--- config.mk ---
export PLATFORM = ihp-sg13g2
export DESIGN_NAME = pipelined_decode_stage
export DESIGN_NICKNAME = d
export VERILOG_FILES = /design/src/rtl/decode_pkg.sv /design/src/rtl/inst_field_decode.sv /design/src/rtl/pipelined_decode_stage.sv
export SDC_FILE = /design/constraint.sdc
export NUM_CORES = 1
export LEC_CHECK = 0
export ABC_AREA = 0
export BUFFER_PORTS_ARGS = -buffer_cell sg13g2_buf_4
export CAP_MARGIN = 10
export CORE_AREA = 22 22 105 108
export CTS_CLUSTER_DIAMETER = 120
export DETAILED_ROUTE_END_ITERATION = 7
export DIE_AREA = 0 0 127 130
export PLACE_DENSITY = 0.85
export SKIP_CTS_REPAIR_TIMING = 1
export SYNTH_ARGS = -nofsm -noshare
export SYNTH_HDL_FRONTEND = slang
export SYNTH_SLANG_ARGS = --single-unit
--- constraint.sdc ---
create_clock -name clk -period 4.5 [get_ports clk]
set_input_delay 0.675 -clock clk [delete_from_list [all_inputs] [get_ports clk]]
set_output_delay 0.675 -clock clk [all_outputs]
set_load 0.05 [all_outputs]
--- src/rtl/decode_pkg.sv ---
// Shared decode definitions: opcode bit positions, ALU function-select codes and the
// control word carried from decode to execute.
package decode_pkg;

    localparam int OP_W       = 7;
    localparam int MAX_REG_AW = 8;

    localparam int OP_MB = 6;
    localparam int OP_F  = 5;
    localparam int OP_MD = 4;
    localparam int OP_BC = 0;

    typedef enum logic [3:0] {
        FS_MOVA   = 4'b0000,
        FS_INC    = 4'b0001,
        FS_ADD    = 4'b0010,
        FS_ADDC   = 4'b0011,
        FS_ADDNB  = 4'b0100,
        FS_SUB    = 4'b0101,
        FS_DEC    = 4'b0110,
        FS_MOVA2  = 4'b0111,
        FS_AND    = 4'b1000,
        FS_OR     = 4'b1001,
        FS_XOR    = 4'b1010,
        FS_NOT    = 4'b1011,
        FS_MOVB   = 4'b1100,
        FS_SHR    = 4'b1101,
        FS_SHL    = 4'b1110,
        FS_RSVD   = 4'b1111
    } fs_e;

    // Register fields are sized for the widest supported REG_AW and zero-extended.
    typedef struct packed {
        logic [MAX_REG_AW-1:0] da;
        logic [MAX_REG_AW-1:0] aa;
        logic [MAX_REG_AW-1:0] ba;
        logic                  mb;
        fs_e                   fs;
        logic                  md;
        logic                  rw;
        logic                  mw;
        logic                  pl;
        logic                  jb;
        logic                  bc;
    } ctrl_word_t;

    function automatic int inst_w(input int reg_aw);
        return OP_W + 3 * reg_aw;
    endfunction

endpackage

--- src/rtl/inst_field_decode.sv ---
// Combinational instruction decoder: raw {op, DA, AA, BA} word to datapath control word.
module inst_field_decode
    import decode_pkg::*;
#(
    parameter  int REG_AW = 2,
    localparam int INST_W = inst_w(REG_AW)
) (
    input  logic [INST_W-1:0] inst,
    output ctrl_word_t        cw
);

    logic [OP_W-1:0] op;
    logic            f1;

    always_comb begin
        op = inst[INST_W-1 -: OP_W];
        f1 = op[OP_MB] & op[OP_F];

        cw                   = '0;
        cw.da[REG_AW-1:0]    = inst[3*REG_AW-1 -: REG_AW];
        cw.aa[REG_AW-1:0]    = inst[2*REG_AW-1 -: REG_AW];
        cw.ba[REG_AW-1:0]    = inst[REG_AW-1:0];
        cw.mb                = op[OP_MB];
        // Branch/jump opcodes reuse op0 as the condition bit, so it is masked out of FS.
        cw.fs                = fs_e'({op[3:1], op[OP_BC] & ~f1});
        cw.md                = op[OP_MD];
        cw.rw                = ~op[OP_F];
        cw.mw                = ~op[OP_MB] & op[OP_F];
        cw.pl                = f1;
        cw.jb                = op[OP_MD];
        cw.bc                = op[OP_BC];
    end

endmodule

--- src/rtl/pipelined_decode_stage.sv ---
// Registered decode stage: valid/ready input, one pipeline register towards execute,
// register scoreboard for RAW/WAW stalls, branch flush and a saturating stall counter.
module pipelined_decode_stage
    import decode_pkg::*;
#(
    parameter  int REG_AW = 2,
    parameter  int CNT_W  = 16,
    localparam int NREG   = 2**REG_AW,
    localparam int INST_W = inst_w(REG_AW)
) (
    input  logic              clk,
    input  logic              rst,
    input  logic              in_valid,
    output logic              in_ready,
    input  logic [INST_W-1:0] in_inst,
    output logic              out_valid,
    input  logic              out_ready,
    output logic [REG_AW-1:0] out_da,
    output logic [REG_AW-1:0] out_aa,
    output logic [REG_AW-1:0] out_ba,
    output logic              out_mb,
    output logic              out_md,
    output logic              out_rw,
    output logic              out_mw,
    output logic              out_pl,
    output logic              out_jb,
    output logic              out_bc,
    output logic [3:0]        out_fs,
    input  logic              flush,
    input  logic              wb_valid,
    input  logic [REG_AW-1:0] wb_addr,
    output logic [NREG-1:0]   pending,
    output logic [CNT_W-1:0]  stall_cnt
);

    ctrl_word_t       dec_word;
    ctrl_word_t       word_q, word_d;
    logic             vld_q, vld_d;
    logic [NREG-1:0]  sb_q, sb_d;
    logic [NREG-1:0]  busy;
    logic [CNT_W-1:0] cnt_q, cnt_d;
    logic             hazard;
    logic             accept;
    logic             transfer;

    inst_field_decode #(.REG_AW(REG_AW)) u_dec (
        .inst (in_inst),
        .cw   (dec_word)
    );

    // A register is busy if it is pending and not being written back this cycle, or if
    // the entry still held here will write it once it moves to execute.
    for (genvar gi = 0; gi < NREG; gi++) begin : g_sb
        logic wb_hit;
        logic held_hit;
        logic xfer_hit;

        always_comb begin
            wb_hit   = wb_valid & (wb_addr == REG_AW'(gi));
            held_hit = vld_q & word_q.rw & (word_q.da[REG_AW-1:0] == REG_AW'(gi));
            xfer_hit = transfer & word_q.rw & (word_q.da[REG_AW-1:0] == REG_AW'(gi));
            busy[gi] = (sb_q[gi] & ~wb_hit) | held_hit;
            sb_d[gi] = (sb_q[gi] & ~wb_hit) | xfer_hit;
        end
    end

    always_comb begin
        hazard    = in_valid & (busy[dec_word.aa[REG_AW-1:0]]
                              | (~dec_word.mb & busy[dec_word.ba[REG_AW-1:0]])
                              | (dec_word.rw & busy[dec_word.da[REG_AW-1:0]]));
        in_ready  = ~rst & ~flush & ~hazard & (~vld_q | out_ready);
        out_valid = vld_q & ~flush;
        accept    = in_valid & in_ready;
        transfer  = out_valid & out_ready;

        vld_d  = vld_q;
        word_d = word_q;
        if (accept) begin
            vld_d  = 1'b1;
            word_d = dec_word;
        end else if (transfer || flush) begin
            vld_d  = 1'b0;
        end

        cnt_d = cnt_q;
        if (in_valid && hazard && !flush && (cnt_q != {CNT_W{1'b1}})) begin
            cnt_d = cnt_q + 1'b1;
        end
    end

    always_ff @(posedge clk) begin
        if (rst) begin
            vld_q  <= 1'b0;
            word_q <= '0;
            sb_q   <= '0;
            cnt_q  <= '0;
        end else begin
            vld_q  <= vld_d;
            word_q <= word_d;
            sb_q   <= sb_d;
            cnt_q  <= cnt_d;
        end
    end

    if (REG_AW < MAX_REG_AW) begin : g_hi
        logic unused_hi;
        assign unused_hi = ^{word_q.da[MAX_REG_AW-1:REG_AW],
                             word_q.aa[MAX_REG_AW-1:REG_AW],
                             word_q.ba[MAX_REG_AW-1:REG_AW]};
    end

    assign out_da    = word_q.da[REG_AW-1:0];
    assign out_aa    = word_q.aa[REG_AW-1:0];
    assign out_ba    = word_q.ba[REG_AW-1:0];
    assign out_mb    = word_q.mb;
    assign out_fs    = word_q.fs;
    assign out_md    = word_q.md;
    assign out_rw    = word_q.rw;
    assign out_mw    = word_q.mw;
    assign out_pl    = word_q.pl;
    assign out_jb    = word_q.jb;
    assign out_bc    = word_q.bc;
    assign pending   = sb_q;
    assign stall_cnt = cnt_q;

endmodule

==> metrics.md, run 1 <==
| Metric | Value |
|---|---|
| Outcome | `finished clean` |
| Register area share after synthesis | `0.4746` |
| Length in cells of the worst reg-to-reg path | `10` |
| Routed length per instance | `~23 um` |
| Maximum operating frequency | `0.3686 GHz` |
| Total via count after detailed routing | `just under 2000` |
| Synth Cell Area | `approximately 3800 um^2` |
| Leading area contributor after synthesis | `dfrbpq_1` |
| Initial detailed-routing violation count | `approximately 90` |
| Residual antenna-violating net count after detailed routing | `0` |
| Routed vias/inst | `around 5.7` |
| Switching share of total power | `0.1729` |
| Endpoint of the worst setup timing path | `in_ready` |
| Worst setup slack before clock tree synthesis | `between 1.5 and 2 ns` |
| Setup repair after global routing missed its margin | `no` |
| Crit-path max FO | `7` |
| Commonest non-fill, non-tap cells in the layout | `buf_4, dfrbpq_1, tiehi, nor2b_1, a21oi_1` |
| Antenna violations before repair | `0` |
| Max clock buf depth | `2` |
| Routing layer with the top usage in global route | `Metal2` |
| Xor and xnor area share after synthesis | `0.007601` |
| Reg-to-reg setup timing slack | `between 2 and 2.5 ns` |
| Least setup slack across all paths after layout | `1.787 ns` |
| GR Metal4 Demand/Resource | `0.0008319` |
| I/O pin cnt | `60` |
| Proportion of layout cells with a drive suffix above 1 | `0.2029` |
| Type of the worst min-delay path | `reg2reg` |
| Final nets | `360` |
| Tap cells | `0` |
| Part of the total power dissipated in combinational logic | `0.103` |
| Portion of total power attributed to sequential cells | `0.677` |
| Critical Path Start Type | `input port` |
| Switching Power | `~120 uW` |
| Max-fanout violation count | `0` |
| Area share of and/or/nand/nor cells after synthesis | `0.2651` |
| Post-Synthesis Cells | `about 230` |
| Combinational family with the most area after synthesis | `simple AND/OR/NAND/NOR gates` |
| Final design instance area without fill | `5084 um^2` |
| Warning count from the yosys run | `1` |
| Antenna cells | `0` |
| Number of detailed-routing iterations run before antenna repair | `4` |
| Number of storage elements in the synthesis netlist | `37` |
| Share of synthesized area spent on multiplexers | `0.09074` |
| Crit path capture type | `output port` |
| TritonCTS clock tree | `built` |
| Setup crit start | `wb_addr[1]` |
| Power density cells | `133.0 nW/um^2` |
| Remaining max-slew budget at the tightest pin | `0.8543` |
| Max-cap violations | `0` |
| Area of the core region | `approximately 6900 um^2` |
| Pwr Total | `around 680 uW` |
| Die ar. | `around 17000 um^2` |
| Metal3 Track Usage GR | `0.1016` |
| Synth top area share | `0.4746` |
| Clock insertion delay at the later pin of the skew report | `~0.22 ns` |
| Total Wirelength | `between 7 and 8 mm` |
| Internal power | `559.3 uW` |
| Highest ir drop seen on vdd | `1.780 mV` |
| Final total negative setup slack | `0 ns` |
| Post-place instance area | `approximately 5000 um^2` |
| Data arrival time at the worst-slack endpoint | `2.04 ns` |
| Final setup skew | `0.005047 ns` |
| Final-report setup violation count | `0` |
| Drc violations | `0` |
| DPL Wire Length | `6.584 mm` |
| Kind of critical path | `in2out` |
| Largest net degree at the start of global routing | `9` |
| Global-route wire length before repair | `between 10 and 15 mm` |
| Effective utilization at floorplan | `0.5563` |
| Transition time of the tightest slew-check pin | `0.3653 ns` |
| Reg clk slew, reported paths | `about 0.040 ns` |
| Final RePlAce weighted congestion | `0.5298` |
| Number of H-tree branching levels | `3` |
| Overall Global Routing Usage | `0.06802` |
| Leakage power | `around 140 nW` |
| Clock tree sinks | `37` |
| X dimension of the die | `127 um` |
| Endpoint of the worst-slack reg-to-reg timing path | `out_aa[1]` |
| Compound-Gate Fraction of Synth Area | `0.1135` |
| Worst EP required | `3.83 ns` |
| Launch instance of the worst register-to-register path | `out_da[0]` |
| Die height | `~130 um` |
| Cell types occupying the most area after synthesis | `dfrbpq_1, mux2_1, nor2b_1` |
| Via count of the first global-routing pass | `1938` |
| Fill cell total of the finished layout | `about 320` |
| Final Hold Vio Count | `0` |
| Buffers on Ports | `~60` |
| Total congestion overflow | `0` |
| Layout overhead on the synthesized area | `33.11%` |
| Avg Synthesized Cell Area | `16.46 um^2` |
| Metal2 GRT Util | `0.1780` |
| Pins over their slew limit | `0` |
| Most common library cell in the layout ignoring fill and taps | `buf_4` |
| Final critical delay including setup and external delays | `about 2.7 ns` |
| Relative contribution of the clock network to total power | `0.220` |
| Total clock buffers created by CTS | `9` |
| Number of instances on the worst hold path | `2` |
| Worst-case hold slack | `about 0.34 ns` |
| Number of placement rows | `22` |
| Library cell used as clock root buffer | `buf_4` |
| Post-synthesis cell type count | `29` |
| Final clock period utilization by the worst path | `0.6029` |
## critical path, stage by stage
cell and delay, ns:
buf_4 0.07, nand3_1 0.13, a22oi_1 0.14, inv_1 0.05, mux4_1 0.20, nor4_2 0.24
buf_1 0.20, nand2b_1 0.10, and2_1 0.09, buf_4 0.13
## synth_stat cells
cell	count
nor2_1	10
and2_1	5
a22oi_1	4
inv_1	14
tiehi	1
a21o_1	2
or3_1	12
a21oi_1	21
mux2_1	17
buf_4	1
a221oi_1	2
nor3_1	2
nand2b_1	2
and3_1	4
or4_1	1
nand3b_1	3
or2_1	1
and4_1	2
nand3_1	11
nand2_1	11
nor2b_1	22
xnor2_1	2
o21ai_1	16
nand4_1	12
dfrbpq_1	37
nor4_1	3
nor4_2	1
buf_1	12
mux4_1	1
## area by class of cell
type,instances,area [um^2],share of cell area
Multi-Input combinational cell,167,1822,0.3583
Sequential cell,37,1813,0.3565
Timing Repair Buffer,73,958.0,0.1884
Tie cell,37,268.5,0.05282
Clock buffer,9,130.6,0.02570
Inverter,14,76.20,0.01499
Clock inverter,3,16.33,0.003212
## sequential cells by signal, indices dropped and copies added (netlist names)
signal / count
out_aa: 2
pending: 4
vld_q: 1
out_ba: 2
out_rw: 1
out_pl: 1
out_bc: 1
stall_cnt: 16
out_mb: 1
out_mw: 1
out_md: 1
out_fs: 4
out_da: 2
## worst min path at each step
stage	from	end	slack, ns
floorplan	stall_cnt[14]	stall_cnt[14]	0.44
global placement	stall_cnt[9]	stall_cnt[9]	0.32
detailed placement	stall_cnt[7]	stall_cnt[7]	0.33
CTS	stall_cnt[7]	stall_cnt[7]	0.34
global route	stall_cnt[2]	stall_cnt[2]	0.36
finish	stall_cnt[9]	stall_cnt[9]	0.34
## power groups by stage
stage               logic, mW  clock network [mW]  registers (mW)
floorplan              0.0289                   0           0.474
global placement       0.0679                   0           0.463
detailed placement     0.0690                   0           0.463
CTS                    0.0692               0.153           0.458
global route           0.0741               0.166           0.458
finish                 0.0694               0.149           0.458
## cells by family (layout without fill, tap and decap cells)
kind of cell           Yosys count  after routing
buffers and inverters           27             99
AND/OR/NAND/NOR                102            102
XOR/XNOR                         2              2
AO/OA/AOI/OAI                   45             45
flip-flops                      37             37
multiplexers                    18             18
other                            1             37
## per-stage QoR
stage | util | instances
floorplan | - | 268
global placement | 0.7191 | 328
detailed placement | 0.7191 | 328
CTS | 0.7405 | 340
global route | 0.7405 | 340
finish | 0.7405 | 340
## layer usage
layer   vias to the layer above  wire, um
Metal5                        -         0
Metal4                        0       120
Metal3                       25      3430
Metal2                      866      4397
Metal1                     1033         -
(Power assumes the default switching activity.)
==> inputs of run 2 (changes only) <==
--- a/config.mk
+++ b/config.mk
@@ -8,11 +8,11 @@
 export ABC_AREA = 0
 export BUFFER_PORTS_ARGS = -buffer_cell sg13g2_buf_4
 export CAP_MARGIN = 10
-export CORE_AREA = 22 22 105 108
+export CORE_AREA = 22 22 90 143
 export CTS_CLUSTER_DIAMETER = 120
 export DETAILED_ROUTE_END_ITERATION = 7
-export DIE_AREA = 0 0 127 130
-export PLACE_DENSITY = 0.85
+export DIE_AREA = 0 0 112 165
+export PLACE_DENSITY = 0.77
 export SKIP_CTS_REPAIR_TIMING = 1
 export SYNTH_ARGS = -nofsm -noshare
 export SYNTH_HDL_FRONTEND = slang
==> constraint.sdc (replaced) <==
create_clock -name clk -period 2.2 [get_ports clk]
set_input_delay 0.33 -clock clk [delete_from_list [all_inputs] [get_ports clk]]
set_output_delay 0.33 -clock clk [all_outputs]
set_load 0.05 [all_outputs]
==> metrics.md, run 2 (same netlist as run 1, synthesis figures left out) <==
| Metric | Value |
|---|---|
| Routed length per instance | `24.23 um (+3.7%)` |
| Worst EP required | `1.87 ns (-1.96 ns)` |
| Highest ir drop seen on vdd | `2.948 mV (+66%)` |
| Max clock buf depth | `2 (unchanged)` |
| Antenna violations before repair | `0 (unchanged)` |
| Crit path capture type | `output port` |
| Final RePlAce weighted congestion | `0.5498 (+3.8%)` |
| Effective utilization at floorplan | `0.4816 (-0.07471)` |
| Maximum operating frequency | `approximately 0.53 GHz` |
| Area of the core region | `7931 um^2 (+16%)` |
| Maximum single-stage delay on the critical path | `0.27 ns (+0.03 ns)` |
| CP Buf/Inv Count | `2 (-2)` |
| Final total negative setup slack | `0 ns (unchanged)` |
| Library cell used as clock root buffer | `buf_4` |
| Drc violations | `0 (unchanged)` |
| Overall Global Routing Usage | `0.06584 (-0.002183)` |
| Final design instance area without fill | `5098 um^2 (+0.29%)` |
| Total via count after detailed routing | `1914 (-0.52%)` |
| Data arrival time at the worst-slack endpoint | `1.56 ns (-0.48 ns)` |
| Die ar. | `18480 um^2 (+12%)` |
| Final clock period utilization by the worst path | `0.8596` |
| Kind of critical path | `reg2out` |
| Total Wirelength | `8.288 mm (+4.3%)` |
| Dominant delay contributor by cell family on the critical path | `simple AND/OR/NAND/NOR gates` |
| Global-route wire length before repair | `12.69 mm (+1.4%)` |
| Number of H-tree branching levels | `3 (unchanged)` |
| Fill cell total of the finished layout | `439 (+35%)` |
| Proportion of layout cells with a drive suffix above 1 | `0.2018 (-0.001187)` |
| Critical Path Start Type | `flip-flop` |
| Final setup skew | `0.003425 ns (-0.001622 ns)` |
| I/O pin cnt | `60 (unchanged)` |
| Clock tree sinks | `37 (unchanged)` |
| X dimension of the die | `112 um (-12%)` |
| Max-fanout violation count | `0 (unchanged)` |
| Leakage power | `200.7 nW (+42%)` |
| Final Hold Vio Count | `0 (unchanged)` |
| Setup repair after global routing missed its margin | `no` |
| Layout overhead on the synthesized area | `33.49%` |
| Tap cells | `0 (unchanged)` |
| Commonest non-fill, non-tap cells in the layout | `buf_4, dfrbpq_1, tiehi, nor2b_1, a21oi_1` |
| Flip-flop count of the largest register after layout | `16 (unchanged)` |
| Outcome | `finished clean` |
| Via count of the first global-routing pass | `1922 (-0.83%)` |
| Post-place instance area | `4952 um^2 (+0.29%)` |
| Most common library cell in the layout ignoring fill and taps | `buf_4` |
| Crit-path max FO | `8 (+1)` |
| Final-report setup violation count | `0 (unchanged)` |
| Antenna cells | `0 (unchanged)` |
| Standard cell with the maximum stage delay on the critical path | `dfrbpq_1` |
| Total congestion overflow | `0 (unchanged)` |
| Type of the worst min-delay path | `in2reg` |
| Area used by sequential logic in the layout | `1813 um^2 (unchanged)` |
| Max-cap violations | `0 (unchanged)` |
| Total clock buffers created by CTS | `9 (unchanged)` |
| Initial detailed-routing violation count | `126 (+43%)` |
| DPL Wire Length | `6.736 mm (+2.3%)` |
| Number of placement rows | `31 (+41%)` |
| Final critical delay including setup and external delays | `around 1.9 ns` |
| Pins over their slew limit | `0 (unchanged)` |
| Residual antenna-violating net count after detailed routing | `0 (unchanged)` |
| Number of detailed-routing iterations run before antenna repair | `4 (unchanged)` |
| Die height | `165 um (+27%)` |
| Buffers on Ports | `59 (unchanged)` |
| Reg clk slew, reported paths | `0.04 ns (about the same)` |
| TritonCTS clock tree | `built` |
| Clock insertion delay at the later pin of the skew report | `0.23 ns (about the same)` |
| Routed vias/inst | `5.596 (-1.1%)` |
| CP cell instances | `and3_1 -> a22oi_1 -> inv_1 -> mux4_1 -> nor4_2 -> nand2b_1 -> and2_1 -> buf_4` |
| Area taken by multi-input logic gates | `1822 um^2 (unchanged)` |
| Power density cells | `272.4 nW/um^2 (+100%)` |
| Largest net degree at the start of global routing | `9 (unchanged)` |
| Transition time of the tightest slew-check pin | `0.3792 ns (+0.01390 ns)` |
| Final nets | `362 (+0.56%)` |
| Remaining max-slew budget at the tightest pin | `0.8488 (-0.005544)` |
-- run 2: changes by cell type in the layout (fill, tap and decap cells not counted), sizes merged --
cell / delta
buf: +2
-- run 2: final cells by class --
| type | count | share of cell area |
|---|---|---|
| inverters | 14 | 0.01495 |
| flip-flops and latches | 37 | 0.3555 |
| multi-input cells | 167 | 0.3573 |
| clock inverters | 3 | 0.003203 |
| clock buffers | 9 | 0.02562 |
| repair buffers | 75 | 0.1907 |
| tie cells | 37 | 0.05267 |
-- run 2: where the power goes --
part	switching [mW]	total, mW	internal, mW
combinational	0.0794	0.142	0.0625
sequential	0.00829	0.936	0.928
clock	0.157	0.311	0.154
-- run 2: final timing paths --
path / start / end / slack [ns] / cells after the start
hold reg to reg: stall_cnt[6] / stall_cnt[6] / 0.35 / 2
setup / recovery: out_da[0] / in_ready / 0.31 / 8
setup reg to reg: stall_cnt[0] / stall_cnt[2] / 0.38 / 8
hold / removal: in_inst[10] / out_md / 0.29 / 2
-- run 2: per-layer routing --
| layer | routed length [um] | vias up | share of wire | track usage |
|---|---|---|---|---|
| Metal1 | - | 1035 | - | - |
| Metal2 | 4937 | 828 | 0.60 | 0.1932 |
| Metal4 | 252 | 0 | 0.030 | 0.001863 |
| Metal5 | 0 | - | 0 | 0 |
| Metal3 | 3098 | 51 | 0.37 | 0.08376 |
-- run 2: per-stage QoR --
| step | hold slack (ns) | std cells | setup WS, ns | utilization | power [mW] |
|---|---|---|---|---|---|
| finish | 0.2923 | 342 | 0.3089 | 0.6429 | 1.389 |
| global route | 0.2630 | 342 | 0.1703 | 0.6429 | 1.440 |
| CTS | 0.2795 | 342 | 0.2790 | 0.6429 | 1.400 |
| detailed placement | 0.3360 | 330 | 0.2678 | 0.6243 | 1.089 |
| global placement | 0.3129 | 330 | 0.3203 | 0.6243 | 1.087 |
| floorplan | 0.4437 | 268 | 0.3778 | - | 1.028 |
-- run 2: worst register-to-register path, stage by stage, from the launching register on --
cell	delay, ns
dfrbpq_1	0.25
and3_1	0.21
nand2_1	0.09
nor4_1	0.36
nand3_1	0.37
buf_1	0.18
nand4_1	0.09
o21ai_1	0.07
a21oi_1	0.07
==> inputs of run 3 (changes only) <==
--- a/config.mk
+++ b/config.mk
@@ -8,11 +8,12 @@
 export ABC_AREA = 0
 export BUFFER_PORTS_ARGS = -buffer_cell sg13g2_buf_4
 export CAP_MARGIN = 10
-export CORE_AREA = 22 22 90 143
+export CORE_AREA = 22 22 93 148
 export CTS_CLUSTER_DIAMETER = 120
+export CTS_CLUSTER_SIZE = 6
 export DETAILED_ROUTE_END_ITERATION = 7
-export DIE_AREA = 0 0 112 165
-export PLACE_DENSITY = 0.77
+export DIE_AREA = 0 0 115 170
+export PLACE_DENSITY = 0.71
 export SKIP_CTS_REPAIR_TIMING = 1
 export SYNTH_ARGS = -nofsm -noshare
 export SYNTH_HDL_FRONTEND = slang
==> metrics.md, run 3 (same netlist as run 1, synthesis figures left out) <==
| Metric | Value |
|---|---|
| Max-cap violations | `0 (unchanged)` |
| Crit-path max FO | `8 (unchanged)` |
| Commonest non-fill, non-tap cells in the layout | `buf_4, dfrbpq_1, tiehi, nor2b_1, a21oi_1` |
| Number of instances on the worst hold path | `2 (unchanged)` |
| Total Wirelength | `8.562 mm (+3.3%)` |
| Length in cells of the worst reg-to-reg path | `8 (unchanged)` |
| Remaining max-slew budget at the tightest pin | `0.8402 (-0.008544)` |
| Total clock buffers created by CTS | `9 (unchanged)` |
| TritonCTS clock tree | `built` |
| Flip-flop count of the largest register after layout | `16 (unchanged)` |
| Die ar. | `19550 um^2 (+5.8%)` |
| Leakage power | `253.1 nW (+26%)` |
| Power density cells | `273.1 nW/um^2 (+0.25%)` |
| Drc violations | `0 (unchanged)` |
| Routing layer with the top usage in global route | `Metal2` |
| Proportion of layout cells with a drive suffix above 1 | `0.2012 (-0.0005882)` |
| Pins over their slew limit | `0 (unchanged)` |
| Final nets | `363 (+0.28%)` |
| Antenna violations before repair | `0 (unchanged)` |
| Tap cells | `0 (unchanged)` |
| Final RePlAce weighted congestion | `0.5425 (-1.3%)` |
| Library cell used as clock root buffer | `buf_4` |
| Standard cell with the maximum stage delay on the critical path | `nand3_1` |
| GR Metal4 Demand/Resource | `0.0009823 (-0.0008809)` |
| Number of detailed-routing iterations run before antenna repair | `4 (unchanged)` |
| Number of H-tree branching levels | `3 (unchanged)` |
| Transition time of the tightest slew-check pin | `0.4006 ns (+0.02142 ns)` |
| Final Hold Vio Count | `0 (unchanged)` |
| Area of the core region | `8802 um^2 (+11%)` |
| Routed vias/inst | `5.653 (+1.0%)` |
| CP cell instances | `and3_1 -> nand2_1 -> nor4_1 -> nand3_1 -> buf_1 -> nand4_1 -> or3_1 -> a21oi_1` |
| Maximum single-stage delay on the critical path | `0.41 ns (+0.14 ns)` |
| Routed length per instance | `24.96 um (+3.0%)` |
| Effective utilization at floorplan | `0.4339 (-0.04765)` |
| Max clock buf depth | `2 (unchanged)` |
| Outcome | `finished clean` |
| Critical Path Start Type | `flip-flop` |
| Clock insertion delay at the later pin of the skew report | `0.23 ns (about the same)` |
| Type of the worst min-delay path | `in2reg` |
| Via count of the first global-routing pass | `1934 (+0.62%)` |
| Fill cell total of the finished layout | `524 (+19%)` |
| Largest net degree at the start of global routing | `9 (unchanged)` |
| X dimension of the die | `115 um (+2.7%)` |
| Final design instance area without fill | `5106 um^2 (+0.14%)` |
| Highest ir drop seen on vdd | `1.974 mV (-33%)` |
| Initial detailed-routing violation count | `111 (-12%)` |
| I/O pin cnt | `60 (unchanged)` |
| Most common library cell in the layout ignoring fill and taps | `buf_4` |
| Post-place instance area | `4959 um^2 (+0.15%)` |
| Antenna cells | `0 (unchanged)` |
| Final setup skew | `0.004532 ns (+0.001107 ns)` |
| Final critical delay including setup and external delays | `1.845 ns (-0.04624 ns)` |
| Final-report setup violation count | `0 (unchanged)` |
| Reg clk slew, reported paths | `0.04 ns (about the same)` |
| Worst EP required | `2.30 ns (+0.43 ns)` |
| Buffers on Ports | `59 (unchanged)` |
| Final clock period utilization by the worst path | `0.8386 (-0.02102)` |
| Metal3 Track Usage GR | `0.08367 (-0.00009172)` |
| Reg-to-reg setup timing slack | `0.36 ns (-0.02 ns)` |
| Metal2 GRT Util | `0.1847 (-0.008563)` |
| DPL Wire Length | `7.105 mm (+5.5%)` |
| Total via count after detailed routing | `1939 (+1.3%)` |
| Number of placement rows | `33 (+6.5%)` |
| Max-fanout violation count | `0 (unchanged)` |
| Data arrival time at the worst-slack endpoint | `1.95 ns (+0.39 ns)` |
| Overall Global Routing Usage | `0.06445 (-0.001391)` |
| Residual antenna-violating net count after detailed routing | `0 (unchanged)` |
| Setup repair after global routing missed its margin | `no` |
| Die height | `170 um (+3.0%)` |
| Final core utilization | `0.5801 (-0.06279)` |
| Global-route wire length before repair | `13.18 mm (+3.9%)` |
| Total congestion overflow | `0 (unchanged)` |
| Pwr Total | `1.394 mW (+0.39%)` |
| Kind of critical path | `reg2reg` |
| Final total negative setup slack | `0 ns (unchanged)` |
| Crit path capture type | `flip-flop` |
| Layout overhead on the synthesized area | `33.68%` |
| Clock tree sinks | `37 (unchanged)` |
| Maximum operating frequency | `0.5420 GHz (+2.5%)` |
==> run 3: changes by cell type in the layout (fill, tap and decap cells not counted) <==
cell,before,now
buf_1,16,17
==> run 3: worst max-delay path: cells and delay by family (launching register included) <==
family	cells	cell delay, ns
AND/OR/NAND/NOR	6	1.23
flip-flops	1	0.23
buffers and inverters	1	0.19
AO/OA/AOI/OAI	1	0.06
==> run 3: layout make-up <==
| cell class | instances | area (um^2) | area share |
|---|---|---|---|
| Clock inverter | 3 | 16.33 | 0.003198 |
| Timing Repair Buffer | 76 | 979.8 | 0.1919 |
| Sequential cell | 37 | 1813 | 0.3550 |
| Inverter | 14 | 76.20 | 0.01493 |
| Multi-Input combinational cell | 167 | 1822 | 0.3568 |
| Clock buffer | 9 | 130.6 | 0.02559 |
| Tie cell | 37 | 268.5 | 0.05259 |
==> run 3: metal layers <==
metal / up-vias / wire [um]
Metal3: 59 / 3120
Metal1: 1043 / -
Metal5: - / 0
Metal2: 837 / 5123
Metal4: 0 / 318
==> run 3: per-stage QoR <==
stage | setup WS, ns | cells | hold slack [ns]
floorplan | 0.3778 | 268 | 0.4437
global placement | 0.3907 | 331 | 0.3129
detailed placement | 0.3688 | 331 | 0.3300
CTS | 0.3325 | 343 | 0.2528
global route | 0.1424 | 343 | 0.2410
finish | 0.3551 | 343 | 0.2669
==> run 3: worst paths after layout <==
| check | endpoint | from |
|---|---|---|
| setup reg to reg | stall_cnt[12] | stall_cnt[1] |
| hold / removal | vld_q | rst |
| hold reg to reg | stall_cnt[2] | stall_cnt[2] |
| setup / recovery | stall_cnt[12] | stall_cnt[1] |
==> run 3: power by group <==
part	switching (mW)	total [mW]	internal, mW
clock	0.162	0.316	0.154
combinational	0.0797	0.143	0.0627
sequential	0.00827	0.936	0.928
total	0.250	1.39	1.14
